<file path="config.mk">
export PLATFORM = asap7
export DESIGN_NAME = decode_stage_pipe
export DESIGN_NICKNAME = d
export VERILOG_FILES = /design/src/rtl/core_pkg.sv /design/src/rtl/hazard_detect.sv /design/src/rtl/decode_stage_pipe.sv
export SDC_FILE = /design/constraint.sdc
export NUM_CORES = 1
export LEC_CHECK = 0
export ABC_AREA = 1
export ABC_CLOCK_PERIOD_IN_PS = 380
export BUFFER_PORTS_ARGS = -buffer_cell BUFx2_ASAP7_75t_R
export CORE_MARGIN = 2.5
export CORE_UTILIZATION = 53
export CORNER = TC
export DETAILED_ROUTE_END_ITERATION = 6
export PLACE_DENSITY_LB_ADDON = 0.05
export SLEW_MARGIN = 20
export SYNTH_ARGS = -nofsm -noshare
export SYNTH_HDL_FRONTEND = slang
export SYNTH_HIERARCHICAL = 1
export SYNTH_MINIMUM_KEEP_SIZE = 0
export SYNTH_SLANG_ARGS = --single-unit
</file>
<file path="constraint.sdc">
# times in ps, capacitances in fF
create_clock -name clk_i -period 380 [get_ports clk_i]
set_input_delay 57 -clock clk_i [delete_from_list [all_inputs] [get_ports clk_i]]
set_output_delay 57 -clock clk_i [all_outputs]
set_load 1 [all_outputs]
</file>
<file path="src/rtl/core_pkg.sv">
// Shared constants and types for the pipelined RISC-V core.
package core_pkg;

    localparam int unsigned XLEN_DEFAULT   = 32;
    localparam int unsigned REG_AW_DEFAULT = 5;
    localparam int unsigned CTRL_W_DEFAULT = 8;

    // Bit positions inside the Control_Unit bundle
    localparam int unsigned CTRL_REGWRITE_BIT = 0;
    localparam int unsigned CTRL_MEMTOREG_BIT = 1;
    localparam int unsigned CTRL_MEMREAD_BIT  = 2;
    localparam int unsigned CTRL_MEMWRITE_BIT = 3;
    localparam int unsigned CTRL_BRANCH_BIT   = 4;
    localparam int unsigned CTRL_ALUSRC_BIT   = 5;
    localparam int unsigned CTRL_ALUOP_LSB    = 6;

    // Decode stage sequencing
    typedef enum logic {RUN, STALL} dec_state_e;

    // Register/function fields pulled out of a 32-bit instruction word
    typedef struct packed {
        logic [4:0] rs1;
        logic [4:0] rs2;
        logic [4:0] rd;
        logic [2:0] funct3;
        logic       funct7_bit5;
    } instr_fields_t;

endpackage

</file>
<file path="src/rtl/hazard_detect.sv">
// Load-use hazard detection and write-back-to-decode bypass selects.
module hazard_detect
    import core_pkg::*;
#(
    parameter int unsigned REG_AW = REG_AW_DEFAULT
) (
    input  logic              valid_ex,
    input  logic              memread_ex,
    input  logic [REG_AW-1:0] rd_ex,
    input  logic              valid_dec,
    input  logic              uses_rs1,
    input  logic              uses_rs2,
    input  logic [REG_AW-1:0] rs1,
    input  logic [REG_AW-1:0] rs2,
    input  logic              regwrite_wb,
    input  logic [REG_AW-1:0] rd_wb,
    output logic              hazard_c,
    output logic              byp1_c,
    output logic              byp2_c
);

    // A load in EX feeding a source of the decode instruction stalls; WB to the same reg bypasses
    always_comb begin
        hazard_c = valid_ex & memread_ex & (rd_ex != '0) & valid_dec &
                   ((uses_rs1 & (rs1 == rd_ex)) | (uses_rs2 & (rs2 == rd_ex)));
        byp1_c   = regwrite_wb & (rd_wb != '0) & (rd_wb == rs1);
        byp2_c   = regwrite_wb & (rd_wb != '0) & (rd_wb == rs2);
    end

endmodule

</file>
<file path="src/rtl/decode_stage_pipe.sv">
// ID/EX pipeline register with handshake, flush, load-use stall and WB bypass.
module decode_stage_pipe
    import core_pkg::*;
#(
    parameter int unsigned XLEN            = XLEN_DEFAULT,
    parameter int unsigned REG_AW          = REG_AW_DEFAULT,
    parameter int unsigned CTRL_W          = CTRL_W_DEFAULT,
    parameter int unsigned MEMREAD_BIT     = CTRL_MEMREAD_BIT,
    parameter int unsigned LU_STALL_CYCLES = 1
) (
    input  logic              clk_i,
    input  logic              reset_ni,
    input  logic              valid_DECODE_i,
    output logic              ready_DECODE_o,
    input  logic [31:0]       instruction_DECODE_i,
    input  logic [XLEN-1:0]   pc_DECODE_i,
    input  logic [CTRL_W-1:0] ctrl_DECODE_i,
    input  logic              uses_rs1_i,
    input  logic              uses_rs2_i,
    input  logic [XLEN-1:0]   ReadData1_i,
    input  logic [XLEN-1:0]   ReadData2_i,
    input  logic [XLEN-1:0]   Immout_i,
    input  logic [REG_AW-1:0] Write_Register_i,
    input  logic              RegWrite_i,
    input  logic [XLEN-1:0]   Write_data_i,
    input  logic              flush_i,
    input  logic              ready_EXECUTE_i,
    output logic              valid_EXECUTE_o,
    output logic [CTRL_W-1:0] ctrl_EXECUTE_o,
    output logic [XLEN-1:0]   pc_EXECUTE_o,
    output logic [REG_AW-1:0] rs1_EXECUTE_o,
    output logic [REG_AW-1:0] rs2_EXECUTE_o,
    output logic [REG_AW-1:0] rd_EXECUTE_o,
    output logic [XLEN-1:0]   ReadData1_EXECUTE_o,
    output logic [XLEN-1:0]   ReadData2_EXECUTE_o,
    output logic [XLEN-1:0]   Immout_EXECUTE_o,
    output logic [2:0]        funct3_EXECUTE_o,
    output logic              funct7_bit5_EXECUTE_o,
    output logic [31:0]       stall_count_o
);

    localparam int unsigned    CNT_W     = 3;
    localparam logic [CNT_W-1:0] LU_RELOAD = CNT_W'(LU_STALL_CYCLES - 1);

    dec_state_e        state_q, state_d;
    logic [CNT_W-1:0]  cnt_q, cnt_d;
    instr_fields_t     fields_c;
    logic [REG_AW-1:0] rs1_c, rs2_c, rd_c;
    logic              adv_c, hazard_c, byp1_c, byp2_c;
    logic              load_bubble_c, load_dec_c;
    logic [XLEN-1:0]   rd1_c, rd2_c;
    logic              unused_c;

    // Instruction field extraction and bypass muxing
    always_comb begin
        fields_c.rs1         = instruction_DECODE_i[19:15];
        fields_c.rs2         = instruction_DECODE_i[24:20];
        fields_c.rd          = instruction_DECODE_i[11:7];
        fields_c.funct3      = instruction_DECODE_i[14:12];
        fields_c.funct7_bit5 = instruction_DECODE_i[30];
        rs1_c                = REG_AW'(fields_c.rs1);
        rs2_c                = REG_AW'(fields_c.rs2);
        rd_c                 = REG_AW'(fields_c.rd);
        adv_c                = ready_EXECUTE_i | ~valid_EXECUTE_o;
        rd1_c                = byp1_c ? Write_data_i : ReadData1_i;
        rd2_c                = byp2_c ? Write_data_i : ReadData2_i;
    end

    // Opcode and remaining funct7 bits are decoded by Control_Unit, not here
    assign unused_c = ^{instruction_DECODE_i[31], instruction_DECODE_i[29:25],
                        instruction_DECODE_i[6:0]};

    hazard_detect #(
        .REG_AW (REG_AW)
    ) u_hazard (
        .valid_ex    (valid_EXECUTE_o),
        .memread_ex  (ctrl_EXECUTE_o[MEMREAD_BIT]),
        .rd_ex       (rd_EXECUTE_o),
        .valid_dec   (valid_DECODE_i),
        .uses_rs1    (uses_rs1_i),
        .uses_rs2    (uses_rs2_i),
        .rs1         (rs1_c),
        .rs2         (rs2_c),
        .regwrite_wb (RegWrite_i),
        .rd_wb       (Write_Register_i),
        .hazard_c    (hazard_c),
        .byp1_c      (byp1_c),
        .byp2_c      (byp2_c)
    );

    // FSM state and stall countdown
    always_ff @(posedge clk_i or negedge reset_ni) begin
        if (!reset_ni) begin
            state_q <= RUN;
            cnt_q   <= '0;
        end else begin
            state_q <= state_d;
            cnt_q   <= cnt_d;
        end
    end

    // Next state, decode handshake and EX load selection; flush has top priority
    always_comb begin
        state_d        = state_q;
        cnt_d          = cnt_q;
        ready_DECODE_o = 1'b0;
        load_bubble_c  = 1'b0;
        load_dec_c     = 1'b0;
        if (flush_i) begin
            ready_DECODE_o = 1'b1;
            load_bubble_c  = adv_c;
            state_d        = RUN;
            cnt_d          = '0;
        end else if (state_q == STALL) begin
            if (adv_c) begin
                load_bubble_c = 1'b1;
                cnt_d         = cnt_q - CNT_W'(1);
                if (cnt_q == CNT_W'(1)) begin
                    state_d = RUN;
                end
            end
        end else if (hazard_c) begin
            if (adv_c) begin
                load_bubble_c = 1'b1;
                if (LU_STALL_CYCLES > 1) begin
                    state_d = STALL;
                    cnt_d   = LU_RELOAD;
                end
            end
        end else begin
            ready_DECODE_o = adv_c;
            load_dec_c     = adv_c;
        end
    end

    // EX register: bubble, load from decode, or hold
    always_ff @(posedge clk_i or negedge reset_ni) begin
        if (!reset_ni) begin
            valid_EXECUTE_o       <= 1'b0;
            ctrl_EXECUTE_o        <= '0;
            pc_EXECUTE_o          <= '0;
            rs1_EXECUTE_o         <= '0;
            rs2_EXECUTE_o         <= '0;
            rd_EXECUTE_o          <= '0;
            ReadData1_EXECUTE_o   <= '0;
            ReadData2_EXECUTE_o   <= '0;
            Immout_EXECUTE_o      <= '0;
            funct3_EXECUTE_o      <= '0;
            funct7_bit5_EXECUTE_o <= 1'b0;
        end else if (load_bubble_c) begin
            valid_EXECUTE_o       <= 1'b0;
            ctrl_EXECUTE_o        <= '0;
            pc_EXECUTE_o          <= '0;
            rs1_EXECUTE_o         <= '0;
            rs2_EXECUTE_o         <= '0;
            rd_EXECUTE_o          <= '0;
            ReadData1_EXECUTE_o   <= '0;
            ReadData2_EXECUTE_o   <= '0;
            Immout_EXECUTE_o      <= '0;
            funct3_EXECUTE_o      <= '0;
            funct7_bit5_EXECUTE_o <= 1'b0;
        end else if (load_dec_c) begin
            valid_EXECUTE_o       <= valid_DECODE_i;
            ctrl_EXECUTE_o        <= ctrl_DECODE_i;
            pc_EXECUTE_o          <= pc_DECODE_i;
            rs1_EXECUTE_o         <= rs1_c;
            rs2_EXECUTE_o         <= rs2_c;
            rd_EXECUTE_o          <= rd_c;
            ReadData1_EXECUTE_o   <= rd1_c;
            ReadData2_EXECUTE_o   <= rd2_c;
            Immout_EXECUTE_o      <= Immout_i;
            funct3_EXECUTE_o      <= fields_c.funct3;
            funct7_bit5_EXECUTE_o <= fields_c.funct7_bit5;
        end
    end

    // Saturating count of cycles a valid decode instruction was held back
    always_ff @(posedge clk_i or negedge reset_ni) begin
        if (!reset_ni) begin
            stall_count_o <= '0;
        end else if (valid_DECODE_i && !ready_DECODE_o && (stall_count_o != '1)) begin
            stall_count_o <= stall_count_o + 32'd1;
        end
    end

endmodule

</file>
<file path="asap7_excerpts/config.mk">
# Excerpt of asap7/config.mk
# The design's config.mk overrides what is set with ?=.
export DONT_USE_CELLS          = *x1p*_ASAP7* *xp*_ASAP7*
export DONT_USE_CELLS          += SDF* ICG*
export IO_PLACER_H             ?= M4
export IO_PLACER_V             ?= M5
export PLACE_DENSITY ?= 0.60
export MIN_ROUTING_LAYER       ?= M2
export MIN_CLK_ROUTING_LAYER   ?= M4
export MAX_ROUTING_LAYER       ?= M7
</file>
<file path="asap7_excerpts/tech.lef">
# Excerpt of asap7/lef/asap7_tech_1x_201209.lef
LAYER M2
  TYPE ROUTING ;
  DIRECTION HORIZONTAL ;
  WIDTH 0.018 ;
  PITCH 0.045 0.036 ;
END M2
LAYER M3
  TYPE ROUTING ;
  DIRECTION VERTICAL ;
  PITCH 0.036 ;
  WIDTH 0.018 ;
END M3
LAYER M4
  TYPE ROUTING ;
  DIRECTION HORIZONTAL ;
  PITCH 0.048 ;
  WIDTH 0.024 ;
END M4
LAYER M5
  TYPE ROUTING ;
  DIRECTION VERTICAL ;
  PITCH 0.048 ;
  WIDTH 0.024 ;
END M5
LAYER M6
  TYPE ROUTING ;
  DIRECTION HORIZONTAL ;
  PITCH 0.064 ;
  WIDTH 0.032 ;
END M6
LAYER M7
  TYPE ROUTING ;
  DIRECTION VERTICAL ;
  PITCH 0.064 ;
  WIDTH 0.032 ;
  TYPE ROUTING ;
  DIRECTION VERTICAL ;
END M7
# Excerpt of asap7/lef/asap7sc7p5t_28_R_1x_220121a.lef
SITE asap7sc7p5t
  CLASS CORE ;
  SIZE 0.054 BY 0.270 ;
END asap7sc7p5t
</file>
<file path="asap7_excerpts/setRC.tcl">
# Excerpt of asap7/setRC.tcl
# kohm/um and fF/um, for estimates until the routed wires are extracted.
set_layer_rc -layer M2 -resistance 4.62311E-02 -capacitance 1.84542E-01
set_layer_rc -layer M3 -resistance 3.63251E-02 -capacitance 1.53955E-01
set_layer_rc -layer M4 -resistance 2.03083E-02 -capacitance 1.89434E-01
set_layer_rc -layer M5 -resistance 1.93005E-02 -capacitance 1.71593E-01
set_layer_rc -layer M6 -resistance 1.18619E-02 -capacitance 1.76146E-01
set_layer_rc -layer M7 -resistance 1.25311E-02 -capacitance 1.47030E-01
set_wire_rc -signal -resistance 3.23151E-02 -capacitance 1.73323E-01
set_wire_rc -clock -resistance 5.13971E-02 -capacitance 1.44549E-01
</file>
<file path="asap7_excerpts/cells.lib">
/* Excerpt of the cell library that the flow read, with its values unchanged. Cells: for some kinds
   of gate, the type with the most instances after synthesis of the first run. Some cells of the
   worst setup path after layout of the first run are included. Some of that path's arcs have their
   delay table, in full. Where several tables fit an arc's edges, the slowest sets its delay; tables
   that set no delay on this path are left out. All files have the units and conditions of the
   first. Other cells, attributes and tables are omitted. */
/* asap7/lib/NLDM/asap7sc7p5t_AO_RVT_TT_nldm_211120.lib.gz */
library (asap7sc7p5t_AO_RVT_TT_nldm_211120) {
  delay_model : table_lookup;
  capacitive_load_unit (1,ff);
  leakage_power_unit : "1pW";
  time_unit : "1ps";
  voltage_unit : "1V";
  nom_temperature : 25;
  nom_voltage : 0.7;
  operating_conditions (PVT_0P7V_25C) {
    process : 1;
    temperature : 25;
    voltage : 0.7;
  }
  lu_table_template (delay_template_7x7_x1) {
    variable_1 : input_net_transition;
    variable_2 : total_output_net_capacitance;
  }
  cell (AO32x1_ASAP7_75t_R) {
    area : 0.11664;
    leakage_power () {
      value : 118.948;
    }
    pin (Y) {
      direction : output;
      function : "(A1 * A2 * A3) + (B1 * B2)";
    }
    pin (A1) {
      direction : input;
      capacitance : 0.502399;
    }
    pin (A2) {
      direction : input;
      capacitance : 0.416872;
    }
    pin (A3) {
      direction : input;
      capacitance : 0.465327;
    }
    pin (B1) {
      direction : input;
      capacitance : 0.443051;
    }
    pin (B2) {
      direction : input;
      capacitance : 0.401133;
    }
  }
  cell (AOI21x1_ASAP7_75t_R) {
    area : 0.11664;
    pin (Y) {
      direction : output;
      function : "(!A1 * !B) + (!A2 * !B)";
      timing () {
        related_pin : "A1";
        timing_sense : negative_unate;
        timing_type : combinational;
        cell_fall (delay_template_7x7_x1) {
          index_1 ("5, 10, 20, 40, 80, 160, 320");
          index_2 ("0.36, 0.72, 1.44, 2.88, 5.76, 11.52, 23.04");
          values ( \
            "6.9247, 8.00895, 10.1289, 14.2799, 22.5099, 38.838, 71.5147", \
            "8.50124, 9.59464, 11.6793, 15.8575, 24.0835, 40.409, 73.1227", \
            "10.8871, 12.3065, 14.8763, 19.2206, 27.3657, 43.7184, 76.4218", \
            "13.9507, 15.9235, 19.3821, 25.0564, 34.2292, 50.5157, 82.9706", \
            "17.9599, 20.5863, 25.2465, 32.6864, 45.0458, 64.0724, 96.4819", \
            "23.1879, 26.6457, 32.806, 42.8356, 59.5936, 84.6131, 123.871", \
            "29.6373, 34.2868, 42.3219, 55.9951, 78.002, 112.476, 164.129" \
          );
        }
      }
    }
    pin (A1) {
      direction : input;
      capacitance : 1.11252;
    }
    pin (A2) {
      direction : input;
      capacitance : 0.963289;
    }
    pin (B) {
      direction : input;
      capacitance : 1.13437;
    }
  }
}
/* asap7/lib/NLDM/asap7sc7p5t_INVBUF_RVT_TT_nldm_220122.lib.gz */
library (asap7sc7p5t_INVBUF_RVT_TT_nldm_211120) {
  cell (INVx1_ASAP7_75t_R) {
    area : 0.04374;
    leakage_power () {
      value : 51.1588;
    }
    pin (Y) {
      direction : output;
      function : "!A";
    }
    pin (A) {
      direction : input;
      capacitance : 0.619928;
    }
  }
}
/* asap7/lib/NLDM/asap7sc7p5t_SEQ_RVT_TT_nldm_220123.lib */
library (asap7sc7p5t_SEQ_RVT_TT_nldm_220123) {
  cell (DFFASRHQNx1_ASAP7_75t_R) {
    area : 0.37908;
    leakage_power () {
      value : 288.555;
    }
    pin (QN) {
      direction : output;
      function : "IQN";
    }
    pin (CLK) {
      direction : input;
      capacitance : 0.462899;
    }
    pin (D) {
      direction : input;
      capacitance : 0.561679;
    }
    pin (RESETN) {
      direction : input;
      capacitance : 0.73979;
    }
    pin (SETN) {
      direction : input;
      capacitance : 1.07945;
    }
    ff (IQN,IQNN) {
      clear : "!SETN";
      clocked_on : "CLK";
      next_state : "!D";
      preset : "!RESETN";
    }
  }
}
/* asap7/lib/NLDM/asap7sc7p5t_SIMPLE_RVT_TT_nldm_211120.lib.gz */
library (asap7sc7p5t_SIMPLE_RVT_TT_nldm_211120) {
  lu_table_template (delay_template_7x7_x1) {
    variable_1 : input_net_transition;
    variable_2 : total_output_net_capacitance;
  }
  cell (NOR2x1_ASAP7_75t_R) {
    area : 0.08748;
    leakage_power () {
      value : 82.0628;
    }
    pin (Y) {
      direction : output;
      function : "(!A * !B)";
    }
    pin (A) {
      direction : input;
      capacitance : 1.00136;
    }
    pin (B) {
      direction : input;
      capacitance : 1.01718;
    }
  }
  cell (XOR2x2_ASAP7_75t_R) {
    area : 0.16038;
    pin (Y) {
      direction : output;
      function : "(A * !B) + (!A * B)";
      timing () {
        related_pin : "A";
        timing_sense : negative_unate;
        timing_type : combinational;
        when : "B";
        cell_rise (delay_template_7x7_x1) {
          index_1 ("5, 10, 20, 40, 80, 160, 320");
          index_2 ("1.44, 2.88, 5.76, 11.52, 23.04, 46.08, 92.16");
          values ( \
            "32.1664, 35.9781, 42.4961, 54.3811, 77.389, 123.055, 214.219", \
            "33.7981, 37.603, 44.1245, 56.008, 79.0165, 124.686, 215.851", \
            "37.0541, 40.8184, 47.3287, 59.2474, 82.2672, 127.932, 219.091", \
            "42.2355, 46.0374, 52.5525, 64.4496, 87.4534, 133.127, 224.293", \
            "49.7168, 53.4988, 60.0022, 71.8853, 94.9062, 140.581, 231.742", \
            "60.4818, 64.2792, 70.7983, 82.6947, 105.759, 151.316, 242.581", \
            "75.8531, 79.6903, 86.2592, 98.2232, 121.258, 166.924, 257.978" \
          );
        }
      }
    }
    pin (A) {
      direction : input;
      capacitance : 0.920837;
    }
    pin (B) {
      direction : input;
      capacitance : 0.972031;
    }
  }
}
</file>
# Word-level counts from Yosys, hierarchy flattened
# Cells that the tools add are included.
# word_totals
word_cells,82
inputBits,213
register_bits,192
# op_classes
mux,39
n_bitwise,12
n_reduce_logical,9
add_sub_neg,2
eq_ne,6
# op_table
op,count
two-way mux 32 bit,10
adder 32 x 1 -> 32 bit (second input constant),1
!= test 32 bit (second input constant),1
two-way mux 5 bit,6
equality test 5 bit,4
two-way mux 1 bit,16
two-way mux 8 bit,2
two-way mux 3 bit,5
nonzero test 5 bit,2
AND 1 bit,9
nonzero test 2 bit,3
equality test 3 x 1 -> 1 bit (second input constant),1
subtractor 3 x 1 -> 3 bit (second input constant),1
logical AND 1 bit,2
OR 1 bit,2
AND reduction 2 bit,1
zero test 1 bit,1
NOT 1 bit,1

# Depth between registers and ports, before layout
# Gate-level depths: netlist of the first run.
# depth
word_depth,10
mapped_depth,13
ltp_nobuf,13

# Hierarchy
# The synthesis of the first run kept the hierarchy.
# modules_own_cells
module,n_inst,cells_each,area_per_inst_um2
decode_stage_pipe,1,1082,150.743
hazard_detect,1,44,5.686

# Worst setup path after synthesis of the first run
# No wires, ideal clock.
# synth_path
kind,register to register
start,register rd_EXECUTE_o[4]
end,register stall_count_o[12]
slack_ps,38.0
synth_period_minus_slack_ps,342.0
t_required_ps,355.7
arrival_time_ps,317.7
stages_incl_launch_ff,14
path_cell_list,DFFASRHQNx1 -> INVx1 -> XOR2x1 -> NOR2x1 -> NAND3x1 -> AOI21x1 -> INVx1 -> NAND2x1 -> OAI21x1 -> NOR2x2 -> OAI21x1 -> BUFx12f -> NAND2x2 -> OAI21x1
# synth_between
elab_chain_cells,10
word_cells_on_any_way,15
cone_classes,2 x eq/ne; 3 x mux; 6 x bitwise; 4 x reduce/logical
# synth_rtl
element,line,source
"start, declared",decode_stage_pipe.sv:33,"output logic [REG_AW-1:0] rd_EXECUTE_o,"
"start signal, assigned",decode_stage_pipe.sv:168,rd_EXECUTE_o <= rd_c;
equality test 5 bit or nonzero test 5 bit (tied branches),"hazard_detect.sv:25, hazard_detect.sv:24",
AND 1 bit (on tied branches),"hazard_detect.sv:25, hazard_detect.sv:24",
OR 1 bit or AND 1 bit (tied branches),"hazard_detect.sv:25, hazard_detect.sv:24",
AND 1 bit *,hazard_detect.sv:24,hazard_c = valid_ex & memread_ex & (rd_ex != '0) & valid_dec &
via hazard_c,decode_stage_pipe.sv:49,"logic adv_c, hazard_c, byp1_c, byp2_c;"
two-way mux 1 bit *,decode_stage_pipe.sv:122,end else if (hazard_c) begin
two-way mux 1 bit *,decode_stage_pipe.sv:114,end else if (state_q == STALL) begin
two-way mux 1 bit *,decode_stage_pipe.sv:109,if (flush_i) begin
via ready_DECODE_o,decode_stage_pipe.sv:14,"output logic ready_DECODE_o,"
zero test 1 bit *,decode_stage_pipe.sv:181,end else if (valid_DECODE_i && !ready_DECODE_o && (stall_count_o != '1)) begin
logical AND 1 bit * (2 in a row),decode_stage_pipe.sv:181,
"end signal, assigned",decode_stage_pipe.sv:182,stall_count_o <= stall_count_o + 32'd1;
"end, declared",decode_stage_pipe.sv:39,output logic [31:0] stall_count_o
# The timed path passes the listed nets; every way through them passes the cells marked *.
# A chain may end at the register's enable or synchronous reset.

# Worst setup path in the final report of the first run
# layout_path
start,register rd_EXECUTE_o[1]
end,output port ready_DECODE_o
# layout_between
elab_chain_cells,7
word_cells_on_any_way,12
cone_classes,2 x eq/ne; 3 x mux; 6 x bitwise; 1 x reduce/logical
# layout_rtl
element,line
equality test 5 bit or nonzero test 5 bit (tied branches),"hazard_detect.sv:25, hazard_detect.sv:24"
AND 1 bit (on tied branches),"hazard_detect.sv:25, hazard_detect.sv:24"
OR 1 bit or AND 1 bit (tied branches),"hazard_detect.sv:25, hazard_detect.sv:24"
AND 1 bit *,hazard_detect.sv:24
via hazard_c,decode_stage_pipe.sv:49
two-way mux 1 bit *,decode_stage_pipe.sv:122
two-way mux 1 bit *,decode_stage_pipe.sv:114
two-way mux 1 bit *,decode_stage_pipe.sv:109
"end, declared",decode_stage_pipe.sv:14
# Marks and branches as above.

# Cells and area after synthesis of the first run, for the excerpt's cell types
# synth_cells_by_type
lib_cell,count,area_um2
INVx1,201,8.792
DFFASRHQNx1,192,72.783
AO32x1,120,13.997
NOR2x1,73,6.386
XOR2x2,28,4.491
AOI21x1,13,1.516
types not in the excerpt (21),499,48.464
total,1126,156.429

# Worst setup path after layout of the first run, arc by arc
# With extracted wires. A load is pins plus wire; the timer also models wire resistance, so a delay can differ from the table's value at that load.
# layout_path_start
kind,register to output
launch_clk_at_ps,87.1
# layout_arcs
lib_cell,arc,edges,input_wire_delay_ps,input_slew_ps,load_cap_fF,arc_delay_ps
DFFASRHQNx1,CLK -> QN,rise -> rise,0.0,18.7,1.25,59.7
INVx2,A -> Y,rise -> fall,0.1,24.2,4.05,15.9
XOR2x2,A -> Y,fall -> rise,0.3,19.5,1.18,36.2
NOR2x1,A -> Y,rise -> fall,0.1,11.4,1.40,13.2
NAND3x1,C -> Y,fall -> rise,0.2,15.2,1.15,19.7
AOI21x1,A1 -> Y,rise -> fall,0.1,23.1,1.52,15.8
INVx1,A -> Y,fall -> rise,0.1,17.8,1.08,12.7
NAND2x1,B -> Y,rise -> fall,0.1,14.5,2.15,13.6
OAI21x1,A2 -> Y,fall -> rise,0.2,20.3,1.41,17.2
BUFx3,A -> Y,rise -> rise,0.1,29.7,2.13,23.9
# layout_path_end
arrival_time_ps,316.8
t_required_ps,323.0
slack_ps,6.2

==> qor.log, run 1 <==
qor: run_status.run_status completed
qor: placement.finalWeightedCongestion 0.578
qor: critical_path.worstSetupPathType flop to output pin
qor: clock_tree.numClockSinks 192
qor: critical_path.type_of_destination_of_the_critical_path output pin
qor: sta.holdWs 9.20 ps
qor: synthesis.synth_cells 1126
qor: critical_path.crit_path_max_fanout 5
qor: finish.drive_above_1_share 43.7%
qor: floorplan.coreArea 287 sq um
qor: global_routing.globalRouteOverflowTotal 0
qor: detailed_routing.route.antenna.remaining_nets 0
qor: sta.worst_relative_slew_slack 33.8%
qor: clock_tree.clk_pin_slew_worst_paths 19 ps
qor: global_routing.pin_count_of_the_biggest_net_entering_global_routing 157
qor: synthesis.syn_area_per_cell 0.139 sq um
qor: clock_tree.cts_buffers 17
qor: synthesis.yosysWarnings 33
qor: global_routing.grt_pass1_vias 11700
qor: detailed_routing.m4_length 957 microns
qor: finish.most_common_cell_after_layout_fill_and_taps_aside BUFx2_ASAP7_75t_R
qor: detailed_routing.drcViolationCount 0
qor: sta.maxClockFrequency 2.68 GHz
qor: clock_tree.cts_root_buf BUFx4_ASAP7_75t_R
qor: floorplan.placementRows 62
qor: critical_path.r2r.worst_path.cells 13
qor: synthesis.netlist-cell-type-count 27
qor: clock_tree.cts_buffer_depth 2
qor: finish.finished_core_util 71.0%
qor: clock_tree.clock_latency 90 ps
qor: critical_path.cp_data_arrival_time 317 ps
qor: sta.finalWorstPathRequiredPeriod 374 ps
qor: run.drv.max_cap_violation_count 0
qor: global_routing.global_route.usage.total 11.4%
qor: sta.setup-violations-final 0
qor: sta.report.final.hold_viol_count 0
qor: sta.timing_max_transition_violations_final 0
qor: clock_tree.ctsHtreeMaxLevel 4
qor: detailed_routing.via_count 12800
qor: power.p_per_area 6670 nW/um^2
qor: power.max-vdd-ir-drop 3460 uV
qor: detailed_routing.totalWireLength 4.78 mm
qor: critical_path.critPathMaxStageDelay 60 ps
qor: finish.layout.cells.most_common_list BUFx2_ASAP7_75t_R, INVx1_ASAP7_75t_R, DFFASRHQNx1_ASAP7_75t_R, TIEHIx1_ASAP7_75t_R, AO32x1_ASAP7_75t_R
qor: global_routing.first_pass_grt_wire_length 6.89 mm
qor: power.report.power.total 1360 uW
qor: floorplan.fp.dieW 22.2 microns
qor: floorplan.io_pins 402
qor: finish.fill_cells 1578
qor: critical_path.worst_ep_required_time 323 ps
qor: finish.flow.area_growth_from_synthesis 30.0%
qor: power.static-leakage-power 0.145 uW
qor: clock_tree.tritoncts done
qor: synthesis.synth.yosys.seq_area_share 46.5%
qor: critical_path.critical_path.cell_chain INVx2 > XOR2x2 > NOR2x1 > NAND3x1 > AOI21x1 > INVx1 > NAND2x1 > OAI21x1 > BUFx3
qor: finish.multi_input_area 68.9 sq um
qor: floorplan.fp.dieH 22.2 microns
qor: sta.worst_clock_skew 7.99 ps
qor: synthesis.synth-seq-cells 192
qor: detailed_routing.wl_m3 2.00 mm
qor: sta.final_min_period_over_clock_period 98.4%
qor: synthesis.post_synth_instance_area 156 sq um
qor: detailed_routing.avgViaCountPerCell 6.93
qor: sta.grt_setup_unrepaired yes
qor: placement.hpwl_after_detailed_placement 3.66 mm
qor: detailed_routing.detail_route.first_pass.iterations 4
qor: detailed_routing.routedWlPerCell 2.58 microns
qor: hold_path.worstHoldPathCells 3
qor: critical_path.timing.critical_path.from_type flop
qor: finish.diodes 0
qor: finish.ff_latch_area 72.8 sq um
qor: sta.timing_worst_slew_pin_value 212 ps
qor: detailed_routing.dr.first_iter.drc_count 345
qor: detailed_routing.m2_wire_length 1.39 mm
qor: floorplan.start_util 54.6%
qor: finish.nets 1929
qor: floorplan.fp.dieArea 492 sq um
qor: hold_path.min_path_type primary input to flop
qor: placement.port_buffers 388
qor: critical_path.cp_slowest_cell DFFASRHQNx1_ASAP7_75t_R
==> where the power goes <==
group	total, uW	leakage [uW]	internal [uW]	switching, uW
Sequential	506	0.0307	478	28.0
Clock	474	0.00728	213	261
Combinational	377	0.107	187	190
Total	1360	0.145	878	479
==> metrics by stage <==
step	instance area (sq um)	worst slack, ps	setup TNS [ps]	std cells
2_1_floorplan	165	38.0	0	1317
3_3_place_gp	193	30.8	0	1777
3_5_place_dp	193	27.1	0	1777
4_1_cts	203	0.807	0	1847
5_1_grt	203	-6.50	-6.50	1853
6_report	203	6.23	0	1853
==> registers in the layout, indices dropped and copies added, names as in the netlist <==
signal	cells
Immout_EXECUTE_o	32
ReadData1_EXECUTE_o	32
ReadData2_EXECUTE_o	32
pc_EXECUTE_o	32
stall_count_o	32
ctrl_EXECUTE_o	8
rd_EXECUTE_o	5
rs1_EXECUTE_o	5
rs2_EXECUTE_o	5
cnt_q	3
funct3_EXECUTE_o	3
funct7_bit5_EXECUTE_o	1
state_q	1
valid_EXECUTE_o	1
==> what timing repair did <==
action / in CTS / in global routing
endpoints found under the setup margin: 1 / 2
hold buffers: 37 / 2
pin swaps: 0 / 10
endpoints found under the hold margin: 99 / 13
setup buffers: 1 / 3
gates resized for setup: 4 / 2
==> synth_stat cells (all sizes together) <==
| cell | number | share of area (%) |
|---|---|---|
| NOR3 | 10 | 1.0 |
| AO32 | 120 | 8.9 |
| AND2 | 68 | 3.8 |
| OA211 | 1 | 0.075 |
| NAND2 | 78 | 5.1 |
| BUF | 71 | 3.6 |
| OAI21 | 24 | 1.8 |
| OR2 | 66 | 3.7 |
| DFFASRHQN | 192 | 47 |
| AND3 | 38 | 2.1 |
| OA21 | 69 | 4.5 |
| XOR2 | 34 | 3.5 |
| AO21 | 37 | 2.1 |
| AO31 | 2 | 0.30 |
| INV | 206 | 5.8 |
| TIEHI | 1 | 0.028 |
| XNOR2 | 5 | 0.51 |
| AOI21 | 13 | 0.97 |
| OR3 | 6 | 0.34 |
| NAND3 | 9 | 0.92 |
| NOR2 | 76 | 4.4 |
==> path summary, 6_finish.rpt <==
| path | slack (ps) | startpoint | endpoint |
|---|---|---|---|
| min reg2reg | 63 | stall_count_o[2] | stall_count_o[2] |
| max in group asynchronous | 214 | reset_ni | ctrl_EXECUTE_o[3] |
| min in group asynchronous | 10 | reset_ni | pc_EXECUTE_o[25] |
| max | 6 | rd_EXECUTE_o[1] | ready_DECODE_o |
| max reg2reg | 19 | rd_EXECUTE_o[1] | stall_count_o[0] |
| min | 9 | Immout_i[20] | Immout_EXECUTE_o[20] |
==> cells by family (layout without fill, tap and decap cells) <==
group	after synthesis	after routing	synth area share (%)
other cells	1	192	0.0280
flops	192	192	46.5
compound gates	266	266	18.7
xor+xnor	39	39	4.05
simple gates	351	351	21.3
buf+inv	277	689	9.40
==> worst max-delay path: cells and delay by family (launching register included) <==
kind | cells | cell delay (ps)
AO/OA/AOI/OAI | 2 | 33
AND/OR/NAND/NOR | 3 | 47
flip-flops | 1 | 60
buffers and inverters | 3 | 53
XOR/XNOR | 1 | 36
==> layer usage <==
layer  GRT usage [%]  part of all wire (%)  up-vias
M3              19.6                    42     1140
M2              21.9                    29     6810
M6                 0                  0.17        0
M7                 0                     0        -
M4              9.47                    20      226
M5              5.96                   8.8        4
M1                 -                     -     4663
==> final cells by class <==
class	instances	area share [%]
Clock inverter	15	1.46
Multi-Input combinational cell	656	33.9
Tie cell	192	4.13
Tap cell	124	1.78
Clock buffer	17	1.66
Inverter	206	4.53
Timing Repair Buffer	451	16.8
Sequential cell	192	35.8
Power figures use the tool's default switching activity.
==> run 2: changes to the inputs <==
Settings changed: CORE_ASPECT_RATIO set to 0.7.
==> run 2 against run 1 <==
Register-to-register slack lost 8 ps. Setup slack better by 2.0 ps. Combinational power barely moved. Critical path depth did not move. Via count down 0.52%. Flip-flop and latch count did not move. Global-route usage is 0.18 points lower. Worst hold slack improved by 0.069 ps. Non-clock buffer count grew 3. Sequential share of layout area increased by 0.32 points. Routed wire length shrank 1.2%.
==> qor.log, run 2 (synthesis results as in run 1) <==
qor: clock_tree.clock_latency 88 ps
qor: critical_path.worstSetupPathType flop to output pin
qor: placement.port_buffers 388
qor: critical_path.worst_ep_required_time 323 ps
qor: power.report.power.total 1370 uW
qor: critical_path.crit_buf_inv 3
qor: sta.worst_clock_skew 6.42 ps
qor: placement.finalWeightedCongestion 0.582
qor: floorplan.coreArea 287 sq um
qor: floorplan.fp.dieW 25.5 microns
qor: finish.most_common_cell_after_layout_fill_and_taps_aside BUFx2_ASAP7_75t_R
qor: detailed_routing.drcViolationCount 0
qor: floorplan.placementRows 52
qor: floorplan.fp.dieH 19.4 microns
qor: global_routing.first_pass_grt_wire_length 6.82 mm
qor: critical_path.type_of_destination_of_the_critical_path output pin
qor: sta.holdWs 9.27 ps
qor: sta.finalWorstPathRequiredPeriod 372 ps
qor: finish.nets 1932
qor: clock_tree.clk_pin_slew_worst_paths 17 ps
qor: detailed_routing.dr.first_iter.drc_count 222
qor: clock_tree.ctsHtreeMaxLevel 4
qor: critical_path.timing.critical_path.from_type flop
qor: critical_path.timing.critical_path.max_delay_family flip-flops
qor: power.static-leakage-power 0.145 uW
qor: power.p_per_area 6800 nW/um^2
qor: sta.setup-violations-final 0
qor: detailed_routing.m4_length 840 microns
qor: finish.drive_above_1_share 43.7%
qor: detailed_routing.avgViaCountPerCell 6.97
qor: floorplan.io_pins 402
qor: placement.hpwl_after_detailed_placement 3.66 mm
qor: global_routing.grt_pass1_vias 11800
qor: clock_tree.cts_root_buf BUFx4_ASAP7_75t_R
qor: finish.layout.cells.most_common_list BUFx2_ASAP7_75t_R, INVx1_ASAP7_75t_R, DFFASRHQNx1_ASAP7_75t_R, TIEHIx1_ASAP7_75t_R, AO32x1_ASAP7_75t_R
qor: run.drv.max_cap_violation_count 0
qor: global_routing.globalRouteOverflowTotal 0
qor: clock_tree.cts_buffers 17
qor: global_routing.pin_count_of_the_biggest_net_entering_global_routing 132
qor: sta.worst_relative_slew_slack 8.32%
qor: finish.finished_core_util 70.2%
qor: critical_path.cp_slowest_cell DFFASRHQNx1_ASAP7_75t_R
qor: clock_tree.cts_buffer_depth 2
qor: detailed_routing.detail_route.first_pass.iterations 4
qor: finish.ff_latch_area 72.8 sq um
qor: floorplan.fp.dieArea 495 sq um
qor: sta.timing_worst_slew_pin_value 293 ps
qor: sta.timing_max_transition_violations_final 0
qor: sta.final_min_period_over_clock_period 97.8%
qor: hold_path.min_path_type primary input to asynchronous set/reset pin
qor: detailed_routing.routedWlPerCell 2.57 microns
qor: finish.diodes 0
qor: clock_tree.numClockSinks 192
qor: finish.multi_input_area 68.9 sq um
qor: critical_path.cp_data_arrival_time 315 ps
qor: run_status.run_status completed
qor: placement.pre_cts_slack 18.2 ps
qor: global_routing.global_route.usage.total 11.2%
qor: finish.fill_cells 1584
qor: power.max-vdd-ir-drop 3880 uV
qor: detailed_routing.totalWireLength 4.72 mm
qor: detailed_routing.via_count 12800
qor: detailed_routing.route.antenna.remaining_nets 0
qor: critical_path.critPathMaxStageDelay 61 ps
qor: critical_path.crit_path_max_fanout 4
qor: finish.flow.area_growth_from_synthesis 28.9%
qor: detailed_routing.wl_m3 1.95 mm
qor: detailed_routing.m2_wire_length 1.37 mm
qor: clock_tree.tritoncts done
qor: critical_path.critical_path.cell_chain INVx2 > XOR2x1 > NOR2x1 > NAND3x1 > AOI21x1 > INVx1 > NAND2x1 > OAI21x1 > BUFx3
qor: sta.grt_setup_unrepaired yes
qor: sta.report.final.hold_viol_count 0
qor: floorplan.start_util 54.4%
qor: sta.setup_slack 8.27 ps
qor: sta.maxClockFrequency 2.69 GHz
## run 2: layout make-up
cell class                 count  share of cell area (%)
clock inverter                 6                   0.246
tap                          104                    1.50
sequential                   192                    36.1
tie                          192                    4.17
clock buffer                  24                    2.36
timing repair buffer         454                    16.9
inverter                     206                    4.56
multi-input combinational    656                    34.2
## run 2: tightest hold or removal path, stage by stage
cell               delay, ps
BUFx2_ASAP7_75t_R         13
BUFx2_ASAP7_75t_R         16
BUFx5_ASAP7_75t_R         49
## run 2: power breakdown
| group | switching (uW) | internal [uW] | total [uW] |
|---|---|---|---|
| registers | 27.5 | 479 | 507 |
| logic | 193 | 186 | 379 |
| clock network | 219 | 265 | 484 |
| total | 439 | 931 | 1370 |
## run 2: per-layer routing
layer | global-route usage (%) | share of wire (%) | vias up
M5 | 7.41 | 12 | 8
M4 | 8.41 | 18 | 300
M2 | 21.2 | 29 | 6689
M1 | - | - | 4666
M3 | 19.2 | 41 | 1107
M7 | 0 | 0 | -
M6 | 0 | 0.064 | 6
## run 2: what timing repair did
action / in CTS / in global routing
endpoints found under the hold margin: 57 / 2
gates resized for setup: 6 / 0
endpoints found under the setup margin: 1 / 2
pin swaps: 0 / 2
cloned: 0 / 0
setup buffers: 2 / 1
hold buffers: 37 / 1
## run 2: metrics by stage
| stage | TNS [ps] | instance area (sq um) | cells |
|---|---|---|---|
| 2_1_floorplan | 0 | 165 | 1317 |
| 3_3_place_gp | 0 | 193 | 1763 |
| 3_5_place_dp | 0 | 193 | 1763 |
| 4_1_cts | 0 | 201 | 1832 |
| 5_1_grt | -6.52 | 202 | 1834 |
| 6_report | 0 | 202 | 1834 |
## run 2: path summary, 6_finish.rpt
check / startpoint / to / slack [ps] / cells after the start
worst max-delay path: rd_EXECUTE_o[4] / ready_DECODE_o / 8 / 9
worst min-delay path: reset_ni / pc_EXECUTE_o[10] / 9 / 3
worst max register to register: rd_EXECUTE_o[1] / stall_count_o[0] / 11 / 13
worst min register to register: stall_count_o[31] / stall_count_o[31] / 63 / 1
max in group asynchronous: reset_ni / pc_EXECUTE_o[6] / 236 / 4
min in group clk_i: pc_DECODE_i[13] / pc_EXECUTE_o[13] / 11 / 3
==> run 3: changes to the inputs <==
Settings changed: ABC_CLOCK_PERIOD_IN_PS 380 to unset.
Clock period 380 ps to 410 ps, I/O delays scaled along.
==> run 3 against run 2 <==
Global-route usage barely moved. Flip-flop and latch count unchanged. Combinational power fell by 7.9%. Critical path type is now flop to flop. Largest cell class unchanged. Critical endpoint is now Immout_EXECUTE_o[15]. Register-to-register slack worse by 6 ps. Worst hold slack got worse by 3.1 ps.
==> qor.log, run 3 (synthesis results as in run 1) <==
qor: hold_path.min_path_type primary input to flop
qor: power.p_per_area 6250 nW/um^2
qor: floorplan.io_pins 402
qor: detailed_routing.route.antenna.remaining_nets 0
qor: floorplan.fp.dieH 19.4 microns
qor: critical_path.cp_num_cells 11
qor: placement.place_inst 1756
qor: clock_tree.cts_buffer_depth 2
qor: sta.finalWorstPathRequiredPeriod 405 ps
qor: placement.port_buffers 388
qor: clock_tree.cts_root_buf BUFx4_ASAP7_75t_R
qor: sta.timing_worst_slew_pin_value 279 ps
qor: critical_path.timing.critical_path.max_delay_family simple AND/OR/NAND/NOR gates
qor: finish.most_common_cell_after_layout_fill_and_taps_aside BUFx2_ASAP7_75t_R
qor: global_routing.globalRoutem2Util 21.5%
qor: sta.fin_tns_setup 0 ps
qor: floorplan.fp.dieArea 495 sq um
qor: sta.worst_clock_skew 5.79 ps
qor: finish.final_cell_area 200 sq um
qor: critical_path.worstSetupEndpoint Immout_EXECUTE_o[15]
qor: sta.setup-violations-final 0
qor: critical_path.timing.critical_path.from_type flop
qor: placement.finalWeightedCongestion 0.569
qor: critical_path.reg2reg_setup_slack 5 ps
qor: placement.placement_cell_area 193 sq um
qor: critical_path.worstReg2RegEnd Immout_EXECUTE_o[15]
qor: floorplan.coreArea 287 sq um
qor: power.report.power.total 1250 uW
qor: global_routing.globalRoutem4Util 8.11%
qor: detailed_routing.avgViaCountPerCell 7.05
qor: critical_path.critPathMaxStageDelay 55 ps
qor: sta.final_min_period_over_clock_period 98.8%
qor: floorplan.fp.dieW 25.5 microns
qor: clock_tree.tritoncts done
qor: clock_tree.numClockSinks 192
qor: finish.nets 1917
qor: placement.hpwl_after_detailed_placement 3.63 mm
qor: global_routing.pin_count_of_the_biggest_net_entering_global_routing 148
qor: global_routing.grt-busiest-layer M2
qor: finish.drive_above_1_share 43.1%
qor: detailed_routing.detail_route.first_pass.iterations 4
qor: finish.fill_cells 1581
qor: run.drv.max_cap_violation_count 0
qor: floorplan.placementRows 52
qor: clock_tree.cts_buffers 17
qor: sta.holdWs 6.13 ps
qor: critical_path.critPathLaunch rd_EXECUTE_o[1]
qor: finish.diodes 0
qor: critical_path.worst_ep_required_time 476 ps
qor: critical_path.r2r.worst_path.cells 11
qor: critical_path.type_of_destination_of_the_critical_path flop
qor: run_status.run_status completed
qor: detailed_routing.via_count 12800
qor: global_routing.m3_usage 19.5%
qor: detailed_routing.routedWlPerCell 2.61 microns
qor: sta.grt_setup_unrepaired no
qor: power.max-vdd-ir-drop 2730 uV
qor: critical_path.worstSetupPathType flop to flop
qor: clock_tree.clock_latency 88 ps
qor: detailed_routing.dr.first_iter.drc_count 333
qor: critical_path.cp_slowest_cell DFFASRHQNx1_ASAP7_75t_R
qor: finish.flow.area_growth_from_synthesis 27.9%
qor: critical_path.critical_path.cell_chain INVx1 > XOR2x2 > NOR2x1 > NAND3x1 > AOI21x1 > INVx1 > NAND2x1 > NOR2x1 > BUFx10 > AND3x1 > AO21x1
qor: sta.timing_max_transition_violations_final 0
qor: detailed_routing.drcViolationCount 0
qor: finish.final_cells 1820
qor: critical_path.cp_data_arrival_time 472 ps
qor: detailed_routing.totalWireLength 4.76 mm
qor: critical_path.crit_buf_inv 3
qor: clock_tree.ctsHtreeMaxLevel 4
qor: finish.multi_input_area 68.9 sq um
qor: clock_tree.post_cts.repair.setup_buffers 0
qor: global_routing.first_pass_grt_wire_length 6.85 mm
qor: sta.maxClockFrequency 2.47 GHz
qor: global_routing.global_route.usage.total 11.2%
qor: sta.worst_relative_slew_slack 12.9%
qor: global_routing.globalRouteOverflowTotal 0
qor: finish.ff_latch_area 72.8 sq um
qor: finish.layout.cells.most_common_list BUFx2_ASAP7_75t_R, INVx1_ASAP7_75t_R, DFFASRHQNx1_ASAP7_75t_R, TIEHIx1_ASAP7_75t_R, AO32x1_ASAP7_75t_R
qor: floorplan.start_util 54.4%
qor: clock_tree.clk_pin_slew_worst_paths 17 ps
qor: critical_path.crit_path_max_fanout 99
qor: sta.report.final.hold_viol_count 0
qor: power.static-leakage-power 0.142 uW
qor: critical_path.crit-reg2reg-launch rd_EXECUTE_o[1]
qor: global_routing.grt_pass1_vias 11700
[run 3: cell types whose count changed in the layout (fill, tap and decap cells not counted)]
cell                delta
BUFx10_ASAP7_75t_R     -4
BUFx8_ASAP7_75t_R      +2
INVx1_ASAP7_75t_R      +2
INVx5_ASAP7_75t_R      +1
INVx2_ASAP7_75t_R      -2
BUFx3_ASAP7_75t_R     -11
BUFx2_ASAP7_75t_R      -2
[run 3: how the worst min path moves through the flow]
stage	from	endpoint	cells after the start	slack [ps]
after global placement	stall_count_o[31]	stall_count_o[31]	1	62
after detailed placement	stall_count_o[31]	stall_count_o[31]	1	63
final	instruction_DECODE_i[7]	rd_EXECUTE_o[0]	3	6
after global routing	instruction_DECODE_i[7]	rd_EXECUTE_o[0]	3	0.2
after floorplan	reset_ni	Immout_EXECUTE_o[0]	0	40
after CTS	valid_DECODE_i	valid_EXECUTE_o	2	0.1
[run 3: layout make-up]
class / instances / area share, %
inverters: 206 / 4.58
repair buffers: 439 / 16.4
flip-flops and latches: 192 / 36.4
clock inverters: 7 / 0.299
tie cells: 192 / 4.20
well taps: 104 / 1.52
clock buffers: 24 / 2.22
multi-input cells: 656 / 34.4
[run 3: repair_timing]
item	in CTS	in global routing
endpoints found under the hold margin	34	30
resized for setup	0	3
hold buffers	3	30
setup endpoints to repair	0	1
[run 3: worst register-to-register path: cells and delay by family, from the launching register on]
| kind | cells | stage delay [ps] |
|---|---|---|
| AOI/OAI and AO/OA | 2 | 35 |
| buffers and inverters | 3 | 71 |
| DFF | 1 | 55 |
| and+or+nand+nor | 5 | 183 |
| xor gates and xnor gates | 1 | 41 |
[run 3: stage by stage]
stage / setup slack (ps) / utilization [%]
6_report: 4.79 / 69.6
5_1_grt: 0.339 / 69.6
4_1_cts: 2.84 / 68.9
3_5_place_dp: 48.5 / 67.0
3_3_place_gp: 33.0 / 67.0
2_1_floorplan: 68.0 / -
[run 3: power by group]
part	switching [uW]	internal [uW]
sequential	26.6	444
clock	203	228
combinational	178	171
total	408	843
[run 3: layer usage]
layer	wire length, microns	part of all wire [%]
M7	0	0
M6	0	0
M5	538	11
M4	814	17
M3	2000	42
M2	1410	30
